$ cat src/rtl/bin_to_bcd_seq.sv
// Sequential binary-to-BCD converter (double dabble, one shift per clock).
// Define BIN2BCD_BLANK_EN to add the registered leading-zero blank mask.

module bcd_add3 (
  input  logic [3:0] nib,
  output logic [3:0] adj
);
  assign adj = (nib >= 4'd5) ? nib + 4'd3 : nib;
endmodule

module bin_to_bcd_seq #(
  parameter int WIDTH  = 8,
  parameter int DIGITS = 3
) (
  input  logic                  clk,
  input  logic                  rst_n,
  input  logic                  start,
  input  logic [WIDTH-1:0]      bin_in,
  output logic                  busy,
  output logic                  done,
  output logic [4*DIGITS-1:0]   bcd_out,
  output logic [DIGITS-1:0]     blank
);
  localparam int CW = $clog2(WIDTH+1);
  localparam int BW = 4*DIGITS;

  typedef enum logic {IDLE, SHIFT} state_t;

  state_t              state, state_nxt;
  logic [BW-1:0]       bcd, bcd_adj, result;
  logic [WIDTH-1:0]    bin;
  logic [CW-1:0]       cnt;
  logic [BW+WIDTH-1:0] shifted;
  logic                load, last;

  for (genvar g = 0; g < DIGITS; g++) begin : g_dig
    bcd_add3 u_add3 (.nib(bcd[4*g +: 4]), .adj(bcd_adj[4*g +: 4]));
  end

  // The top adjusted bit falls off the shift; it is always 0 for legal sizes.
  assign shifted = {bcd_adj, bin} << 1;
  assign result  = shifted[BW+WIDTH-1 -: BW];
  assign busy    = (state == SHIFT);

  always_comb begin
    state_nxt = state;
    load      = 1'b0;
    last      = 1'b0;
    case (state)
      IDLE:  if (start) begin
               load      = 1'b1;
               state_nxt = SHIFT;
             end
      SHIFT: if (cnt == CW'(1)) begin
               last      = 1'b1;
               state_nxt = IDLE;
             end
      default: state_nxt = IDLE;
    endcase
  end

  always_ff @(posedge clk) begin
    if (!rst_n) begin
      state   <= IDLE;
      bcd     <= '0;
      bin     <= '0;
      cnt     <= '0;
      done    <= 1'b0;
      bcd_out <= '0;
    end else begin
      state <= state_nxt;
      done  <= last;
      if (load) begin
        bcd <= '0;
        bin <= bin_in;
        cnt <= CW'(WIDTH);
      end else if (state == SHIFT) begin
        {bcd, bin} <= shifted;
        cnt        <= cnt - CW'(1);
      end
      if (last) bcd_out <= result;
    end
  end

`ifdef BIN2BCD_BLANK_EN
  logic [DIGITS-1:0] blank_nxt;
  logic              hi_zero;

  // Walk down from the top digit; a digit blanks while everything above it is zero.
  always_comb begin
    blank_nxt = '0;
    hi_zero   = 1'b1;
    for (int i = DIGITS-1; i >= 1; i--) begin
      hi_zero      = hi_zero & (result[4*i +: 4] == 4'd0);
      blank_nxt[i] = hi_zero;
    end
  end

  always_ff @(posedge clk) begin
    if (!rst_n)    blank <= {{(DIGITS-1){1'b1}}, 1'b0};
    else if (last) blank <= blank_nxt;
  end
`else
  assign blank = '0;
`endif

endmodule

$ cat config.mk
export PLATFORM = asap7
export DESIGN_NAME = bin_to_bcd_seq
export DESIGN_NICKNAME = d
export VERILOG_FILES = /design/src/rtl/bin_to_bcd_seq.sv
export SDC_FILE = /design/constraint.sdc
export NUM_CORES = 1
export LEC_CHECK = 0
export BUFFER_PORTS_ARGS = -buffer_cell BUFx2_ASAP7_75t_R
export CAP_MARGIN = 5
export CORE_ASPECT_RATIO = 1.75
export CORE_UTILIZATION = 40
export CORNER = BC
export CTS_CLUSTER_SIZE = 28
export DETAILED_ROUTE_END_ITERATION = 16
export GPL_ROUTABILITY_DRIVEN = 0
export PLACE_DENSITY_LB_ADDON = 0.2
export SETUP_SLACK_MARGIN = 2.0
export SLEW_MARGIN = 30
export SYNTH_ARGS = -nofsm -noshare
export SYNTH_HDL_FRONTEND = slang
export SYNTH_SLANG_ARGS = --single-unit
$ cat constraint.sdc
# times in ps, capacitances in fF
create_clock -name clk -period 170 [get_ports clk]
set_input_delay 34 -clock clk [delete_from_list [all_inputs] [get_ports clk]]
set_output_delay 34 -clock clk [all_outputs]
set_load 1 [all_outputs]
==> impl_metrics.tcl, run 1 <==
set metrics [dict create \
    grt_use_m2_pct 9.57 \
    fin_area_um2 31.6 \
    clock_tree.buffer_depth 2 \
    root_buffer "BUFx2" \
    outcome "completed" \
    whs_path_depth 2 \
    p_leak_nw 18.1 \
    cp_data_arrival_time_ps 125 \
    cp.depth 3 \
    pwr-share-seq_pct 52.1 \
    core-area_um2 64.3 \
    max_freq_mhz 6280 \
    ys_ff_latch 38 \
    combPwrFrac_pct 15.2 \
    grtUsagem4_pct 2.27 \
    setup_viol 0 \
    die_y_um 12.7 \
    vias 1682 \
    netlist_instances 192 \
    mostFrequentLayoutCell "DFFHQNx1" \
    routedWlPerCell_um 1.41 \
    maxCapViolations 0 \
    drv_slew 0 \
    start_kind "register" \
    dpl_worst_slack_ps 22.5 \
    final_cell_mix "DFFHQNx1, BUFx2, INVx1, NAND2x1, AO21x1" \
    ios 28 \
    n_antenna_cell 0 \
    clk_pin_slew_worst_paths_ps 24 \
    cp_top_family "flip-flops" \
    switching_power_mw 0.176 \
    skew_ps 2.83 \
    clock_latency_ps 38 \
    avgViaCountPerCell 5.51 \
    grt_overflow_total 0 \
    grt_pass1_vias 1668 \
    die_w_um 8.14 \
    crit_path_max_fanout 9 \
    reg2reg_depth 4 \
    final.setup.tns_ps 0 \
    p_per_area_mw_per_mm2 22100 \
    synth.avg_cell_area_um2 0.137 \
    critPathRequiredTime_ps 136 \
    hpwlAfterDp_um 315 \
    syn_area_um2 26.4 \
    path_cells "INVx2 > BUFx6f > BUFx2" \
    cp_slowest_cell "DFFHQNx1" \
    initial_core_util_pct 41.0 \
    worst_setup_path_end_kind "output pin" \
    ys_warn_count 1 \
    pwr-share-clk_pct 32.7 \
    fin_crit_sh_pct 93.7 \
    swShare_pct 25.1 \
    worstHoldPathType "in -> reg" \
    placed_area_um2 30.2 \
    internal-power_mw 0.525 \
    numCtsBuffers 5 \
    worstMarginPinSlew_ps 44.5 \
    hold_buffers 0 \
    hold_viol_final 0 \
    grt_pass1_wl_um 729 \
    slowest_delay_ps 45 \
    synthToLayoutAreaGrowth_pct 19.9 \
    final_nets 238 \
    rsz0062_at_grt "no" \
    drive_gt1_share_pct 38.3 \
    setup_ws_ps 10.7 \
    p_total_mw 0.700 \
    grt_max_degree 21 \
    hold_slack_ps 17.2 \
    path_class "reg -> out" \
    row_count 39 \
    ir_drop_mv 6.31 \
    synth.distinct_cells 25 \
    cts.sinks 38 \
    firstDrtPassIters 4 \
    slew_headroom_pct 86.1 \
    die_area_um2 104 \
    grt.busiest_layer "M3" \
    antenna_left 0 \
    cts_tree "built" \
    drcViolationCount 0 \
    use_m3_pct 12.7 \
    io_buffers 24 \
    fin_crit_ps 159 \
    grtUsageTotal_pct 5.43 \
    wirelength_um 430 \
    cp_num_buf_inv 3 \
    first_iter_violations 37 \
    htree_levels 2 \
    yosysSeqAreaShare_pct 42.0 \
]
through the flow:
stage	instances	util (%)
3_3_place_gp	291	47.0
4_1_cts	300	48.5
3_5_place_dp	291	47.0
2_1_floorplan	194	-
6_report	305	49.2
5_1_grt	305	49.2
final timing paths:
| check | startpoint | endpoint | slack, ps |
|---|---|---|---|
| hold reg to reg | bcd_out[7]$_SDFFE_PN0P_ | bcd_out[7]$_SDFFE_PN0P_ | 36 |
| hold / removal | rst_n | bin[0]$_SDFFE_PN0P_ | 17 |
| setup reg to reg | busy$_SDFF_PN0_ | bcd_out[0]$_SDFFE_PN0P_ | 19 |
| setup / recovery | busy$_SDFF_PN0_ | busy | 11 |
what timing repair did:
item | in CTS | in global routing
resized for setup | 0 | 1
setup endpoints to repair | 1 | 1
cloned | 1 | 0
setup buffers | 1 | 5
endpoints found under the hold margin | 0 | 0
area by class of cell:
class                      count  area (um^2)
multi-input combinational    118         13.1
sequential                    38         11.1
fill                         349         32.6
tie                            3        0.131
timing repair buffer          39         3.16
tap                           78         2.27
clock buffer                   7        0.831
inverter                      22         1.02
Yosys cell counts:
library cell,n,area [um^2]
DFFHQNx1,38,11.1
INVx1,21,0.919
NAND2x1,20,1.75
AO21x1,15,1.31
OA211x2,13,1.52
OAI22x1,12,1.75
AOI211x1,10,1.75
BUFx2,9,0.656
OR2x2,9,0.787
OA21x2,8,0.816
AOI21x1,6,0.700
OR3x1,6,0.525
AND2x2,5,0.437
OAI21x1,3,0.350
XNOR2x2,3,0.481
AND3x1,2,0.175
BUFx3,2,0.175
BUFx6f,2,0.292
NOR2x1,2,0.175
AO221x1,1,0.146
INVx4,1,0.0875
NOR3x1,1,0.160
OR2x6,1,0.175
OR5x1,1,0.117
TIELOx1,1,0.0437
logic make-up after synthesis:
kind of cell / share of synthesized area [%]
AND/OR/NAND/NOR: 16.3
buffers and inverters: 8.07
XOR/XNOR: 1.82
other: 0.166
AO/OA/AOI/OAI: 31.6
flip-flops: 42.0
sequential cells by signal, indices dropped and copies added (netlist names):
name     flops
bcd_out     12
done         1
cnt          4
bcd         12
bin          8
busy         1
metal layers:
| metal | part of all wire (%) | wire length, um |
|---|---|---|
| M2 | 36 | 156 |
| M3 | 55 | 236 |
| M4 | 6.5 | 28 |
| M5 | 2.1 | 9 |
| M6 | 0 | 0 |
| M7 | 0 | 0 |
power by group through the flow:
stage          Clock, mW  Sequential (mW)  Combinational [mW]
6_report           0.229            0.365               0.107
5_1_grt            0.242            0.366               0.112
4_1_cts            0.232            0.365               0.102
3_5_place_dp           0            0.379              0.0991
3_3_place_gp           0            0.379              0.0992
2_1_floorplan          0            0.377              0.0844
(Power assumes the default switching activity.)
==> inputs of run 2 (changes only) <==
--- a/config.mk
+++ b/config.mk
@@ -18,4 +18,6 @@
 export SLEW_MARGIN = 30
 export SYNTH_ARGS = -nofsm -noshare
 export SYNTH_HDL_FRONTEND = slang
+export SYNTH_HIERARCHICAL = 1
+export SYNTH_MINIMUM_KEEP_SIZE = 0
 export SYNTH_SLANG_ARGS = --single-unit
==> constraint.sdc (replaced) <==
# times in ps, capacitances in fF
create_clock -name clk -period 140 [get_ports clk]
set_input_delay 28 -clock clk [delete_from_list [all_inputs] [get_ports clk]]
set_output_delay 28 -clock clk [all_outputs]
set_load 1 [all_outputs]
==> run 2 against run 1 <==
- cell area increased by 13%
- highest routed layer unchanged
- clock-buffer cell count unchanged
- clock skew fell by 0.78 ps
- final cell count is 16% higher
- the run now ends with negative setup slack unresolved
- die area up 2.7%
- critical endpoint unchanged
- first-iteration DRC count down 14%
- worst hold slack worse by 7.1 ps
- critical path depth stayed put
- flip-flop and latch count unchanged
- setup slack got worse by 18 ps
- total power grew 29%
==> impl_metrics.tcl, run 2 <==
set metrics [dict create \
    outcome "complete, but fails checks" \
    failed_checks "negative setup slack" \
    ios 28 \
    grt_pass1_vias 1937 \
    path_cells "INVx3 > BUFx6f > BUFx6f" \
    vias 2044 \
    maxCapViolations 0 \
    final.setup.tns_ps -63.3 \
    mostFrequentLayoutCell "DFFHQNx1" \
    avgViaCountPerCell 5.76 \
    die_y_um 12.9 \
    cp_data_arrival_time_ps 120 \
    synthToLayoutAreaGrowth_pct 30.6 \
    fin_area_um2 35.6 \
    routedWlPerCell_um 1.51 \
    fillCellCount 387 \
    placed_area_um2 33.8 \
    regArea_um2 11.1 \
    worstMarginPinSlew_ps 34.7 \
    reg2reg_depth 4 \
    slowest_delay_ps 45 \
    p_per_area_mw_per_mm2 25300 \
    antenna_left 0 \
    final_nets 286 \
    fin_crit_ps 148 \
    worst_setup_path_end_kind "output pin" \
    clock_tree.buffer_depth 2 \
    ir_drop_mv 5.68 \
    core-area_um2 67.1 \
    p_leak_nw 23.6 \
    htree_levels 2 \
    dpl_worst_slack_ps -16.9 \
    hold_viol_final 0 \
    grtUsageTotal_pct 6.64 \
    hold_slack_ps 10.1 \
    n_antenna_cell 0 \
    setup_viol 14 \
    crit_path_max_fanout 2 \
    drive_gt1_share_pct 57.8 \
    initial_core_util_pct 40.7 \
    hold-path-endpoint "bin[0]$_SDFFE_PN0P_" \
    multi_input_area_um2 13.2 \
    r2r-start "busy$_SDFF_PN0_" \
    ys_warn_count 35 \
    netlist_instances 214 \
    grt_max_degree 19 \
    cp_common_cell "BUFx6f" \
    first_iter_violations 32 \
    setup_ws_ps -7.68 \
    drv_slew 0 \
    start_kind "register" \
    worstHoldPathType "in -> reg" \
    cts.sinks 38 \
    grt_pass1_wl_um 885 \
    numCtsBuffers 5 \
    syn_area_um2 27.3 \
    final_cell_mix "DFFHQNx1, BUFx3, OA211x2" \
    root_buffer "BUFx4" \
    fin_crit_sh_pct 105 \
    critPathRequiredTime_ps 112 \
    clk_pin_slew_worst_paths_ps 16 \
    clock_latency_ps 41 \
    hpwlAfterDp_um 380 \
    path_class "reg -> out" \
    io_buffers 24 \
    slew_headroom_pct 89.1 \
    drcViolationCount 0 \
    skew_ps 2.04 \
    grt_overflow_total 0 \
    wirelength_um 536 \
    top_regs "bcd: 12 flops, bcd_out: 12 flops, bin: 8 flops" \
    rsz0062_at_grt "yes" \
    die_w_um 8.24 \
    synth.avg_cell_area_um2 0.127 \
    whs_path_depth 3 \
    firstDrtPassIters 2 \
    cp_slowest_cell "DFFHQNx1" \
    timing.rr.end "bcd_out[10]$_SDFFE_PN0P_" \
    die_area_um2 107 \
    row_count 40 \
    ff2ff_setup_slack_ps -5 \
    min_from "bin_in[0]" \
    max_freq_mhz 6770 \
    cts_tree "built" \
]
[run 2: changes by cell type in the layout (fill, tap and decap cells not counted), moves of 5 or more]
cell / change
AND2x2: +7
AO21x1: -9
AO32x1: +12
BUFx2: -5
BUFx3: +22
BUFx4: +5
BUFx6f: +6
INVx2: +18
NAND2x1: -11
NOR2x1: +8
OA211x2: +14
OAI22x1: -12
OR3x1: -5
[run 2: power breakdown]
part / switching (mW) / leakage [nW] / internal (mW)
Sequential: 0.0139 / 6.24 / 0.437
Combinational: 0.0983 / 16.9 / 0.117
Clock: 0.130 / 0.468 / 0.104
Total: 0.242 / 23.6 / 0.658
[run 2: worst max path at each step]
stage | start | to | slack, ps | cells after the start
2_1_floorplan | bcd[6]$_SDFFE_PP0P_ | bcd[7]$_SDFFE_PP0P_ | -7 | 6
3_3_place_gp | busy$_SDFF_PN0_ | bcd[7]$_SDFFE_PP0P_ | -14 | 3
3_5_place_dp | busy$_SDFF_PN0_ | bcd[11]$_SDFFE_PP0P_ | -17 | 3
4_1_cts | busy$_SDFF_PN0_ | busy | -8 | 3
5_1_grt | busy$_SDFF_PN0_ | busy | -11 | 3
6_report | busy$_SDFF_PN0_ | busy | -8 | 3
[run 2: area by class of cell]
cell class | count | share of cell area [%]
Clock buffer | 7 | 1.84
Tie cell | 3 | 0.368
Timing Repair Buffer | 67 | 17.4
Tap cell | 80 | 6.55
Sequential cell | 38 | 31.1
Inverter | 38 | 5.69
Multi-Input combinational cell | 122 | 37.0
[run 2: metrics by stage]
step | utilization, % | std cells | power [mW]
4_1_cts | 52.5 | 353 | 0.900
6_report | 53.1 | 355 | 0.900
5_1_grt | 53.1 | 355 | 0.928
2_1_floorplan | - | 216 | 0.606
3_3_place_gp | 50.4 | 340 | 0.662
3_5_place_dp | 50.4 | 340 | 0.663
[run 2: routing by layer]
layer / global-route usage (%) / vias up / routed length [um]
M1: - / 847 / -
M2: 12.7 / 1100 / 194
M3: 14.6 / 83 / 288
M4: 2.75 / 14 / 39
M5: 2.21 / 0 / 14
M6: 0 / 0 / 0
M7: 0 / - / 0
[run 2: worst max-delay path: cells and delay by family (launching register included)]
kind	cells	cell delay (ps)
buffers and inverters	3	32
flip-flops	1	45
[run 2: what timing repair did]
action	4_1_cts	5_1_grt
endpoints found under the setup margin	26	28
setup buffers	5	3
resized for setup	7	4
pin swaps	15	13
hold buffers	0	0
gates cloned	1	0
==> inputs of run 3 (changes only) <==
--- a/config.mk
+++ b/config.mk
@@ -10,6 +10,7 @@
 export CORE_ASPECT_RATIO = 1.75
 export CORE_UTILIZATION = 40
 export CORNER = BC
+export CTS_BUF_LIST = BUFx4_ASAP7_75t_R BUFx8_ASAP7_75t_R
 export CTS_CLUSTER_SIZE = 28
 export DETAILED_ROUTE_END_ITERATION = 16
 export GPL_ROUTABILITY_DRIVEN = 0
==> run 3 against run 2 <==
- the run still ends with negative setup slack unresolved
- cell area is 0.16% higher
- global-route usage barely moved
- worst hold slack is essentially flat
- register-to-register slack is essentially flat
- combinational power about the same
- critical path type unchanged
- critical endpoint unchanged
- highest routed layer unchanged
==> impl_metrics.tcl, run 3 (same netlist as run 2, synthesis figures left out) <==
set metrics [dict create \
    drive_gt1_share_pct 57.8 \
    clock_tree.buffer_depth 2 \
    worstMarginPinSlew_ps 37.3 \
    synthToLayoutAreaGrowth_pct 30.8 \
    grt_overflow_total 0 \
    final_nets 286 \
    io_buffers 24 \
    placed_area_um2 33.8 \
    grt.busiest_layer "M3" \
    use_m3_pct 14.6 \
    p_leak_nw 23.6 \
    fin_util_pct 53.2 \
    hold_viol_final 0 \
    die_w_um 8.24 \
    wirelength_um 540 \
    hpwlAfterDp_um 380 \
    crit_path_max_fanout 2 \
    grt_pass1_wl_um 886 \
    grtUsagem4_pct 2.75 \
    grt_pass1_vias 1934 \
    cts.sinks 38 \
    die_area_um2 107 \
    clock_latency_ps 41 \
    cts_tree "built" \
    cp_slowest_cell "DFFHQNx1" \
    pwr-share-clk_pct 27.3 \
    top_regs "bcd: 12 flops, bcd_out: 12 flops, bin: 8 flops" \
    cp-startpoint "busy$_SDFF_PN0_" \
    grt_max_degree 19 \
    mostFrequentLayoutCell "DFFHQNx1" \
    slowest_delay_ps 45 \
    drv_slew 0 \
    critPathRequiredTime_ps 112 \
    start_kind "register" \
    path_class "reg -> out" \
    worst_setup_path_end_kind "output pin" \
    cp_top_family "flip-flops" \
    worstHoldPathType "in -> reg" \
    path_cells "INVx3 > BUFx6f > BUFx6f" \
    n_antenna_cell 0 \
    drcViolationCount 0 \
    htree_levels 2 \
    p_per_area_mw_per_mm2 25700 \
    ios 28 \
    core-area_um2 67.1 \
    numCtsBuffers 5 \
    clk_pin_slew_worst_paths_ps 16 \
    routedWlPerCell_um 1.52 \
    setup_ws_ps -7.73 \
    row_count 40 \
    swShare_pct 26.5 \
    die_y_um 12.9 \
    skew_ps 1.71 \
    outcome "complete, but fails checks" \
    vias 2049 \
    slew_headroom_pct 88.4 \
    antenna_left 0 \
    first_iter_violations 41 \
    failed_checks "negative setup slack" \
    p_total_mw 0.916 \
    fin_crit_ps 148 \
    grt_use_m2_pct 12.7 \
    cp_num_buf_inv 3 \
    avgViaCountPerCell 5.77 \
    final_cell_mix "DFFHQNx1, BUFx3, OA211x2" \
    max_freq_mhz 6770 \
    dpl_worst_slack_ps -16.9 \
    fin_crit_sh_pct 106 \
    ir_drop_mv 5.68 \
    initial_core_util_pct 40.7 \
    min_from "bin_in[0]" \
    grtUsageTotal_pct 6.67 \
    fin_area_um2 35.7 \
    switching_power_mw 0.243 \
    firstDrtPassIters 2 \
    maxCapViolations 0 \
    cp_common_cell "BUFx6f" \
    combPwrFrac_pct 23.5 \
    pwr-share-seq_pct 49.2 \
    rsz0062_at_grt "yes" \
    setup_viol 14 \
    r2r-start "busy$_SDFF_PN0_" \
    cp_data_arrival_time_ps 120 \
    root_buffer "BUFx4" \
    internal-power_mw 0.673 \
]
run 3: changes by cell type in the layout (fill, tap and decap cells not counted):
cell	previous run	this run
BUFx4	5	7
BUFx2	25	23
run 3: per-layer routing:
layer	share of wire (%)	up-vias	wire length [um]
M7	0	-	0
M6	0	0	0
M5	2.8	0	15
M4	6.9	15	37
M3	54	73	291
M2	36	1114	195
M1	-	847	-
run 3: power groups by stage:
stage	sequential [mW]	combinational [mW]	clock [mW]
finish	0.451	0.216	0.250
floorplan	0.463	0.143	0
CTS	0.451	0.211	0.255
detailed placement	0.465	0.198	0
global placement	0.465	0.197	0
global route	0.451	0.227	0.266
run 3: worst paths after layout:
check,cells past startpoint,slack [ps],to
min reg2reg,1,40,bin[4]$_SDFFE_PN0P_
min,3,10,bin[0]$_SDFFE_PN0P_
max reg2reg,4,-5,bcd_out[5]$_SDFFE_PN0P_
max,3,-8,busy
run 3: final cells by class:
class                      instances  area (um^2)
fill                             386         31.4
multi-input combinational        122         13.2
sequential                        38         11.1
timing repair buffer              67         6.20
tap                               80         2.33
inverter                          38         2.03
clock buffer                       7        0.714
tie                                3        0.131
run 3: worst register-to-register path, stage by stage, from the launching register on:
cell	delay [ps]
DFFHQNx1	44
BUFx3	21
OR5x1	35
BUFx3	21
AO32x1	23
run 3: repair_timing:
action,4_1_cts,5_1_grt
setup buffers,5,3
hold buffers,0,0
pin swaps,15,15
endpoints found under the setup margin,26,28
cloned,1,0
resized for setup,7,4
run 3: metrics by stage:
stage	hold WS (ps)	setup TNS, ps	std cells
after floorplan	39.3	-34.9	216
after global placement	41.2	-195	340
after detailed placement	41.3	-244	340
after CTS	9.43	-48.0	353
after global routing	9.22	-96.9	355
final	10.1	-60.9	355
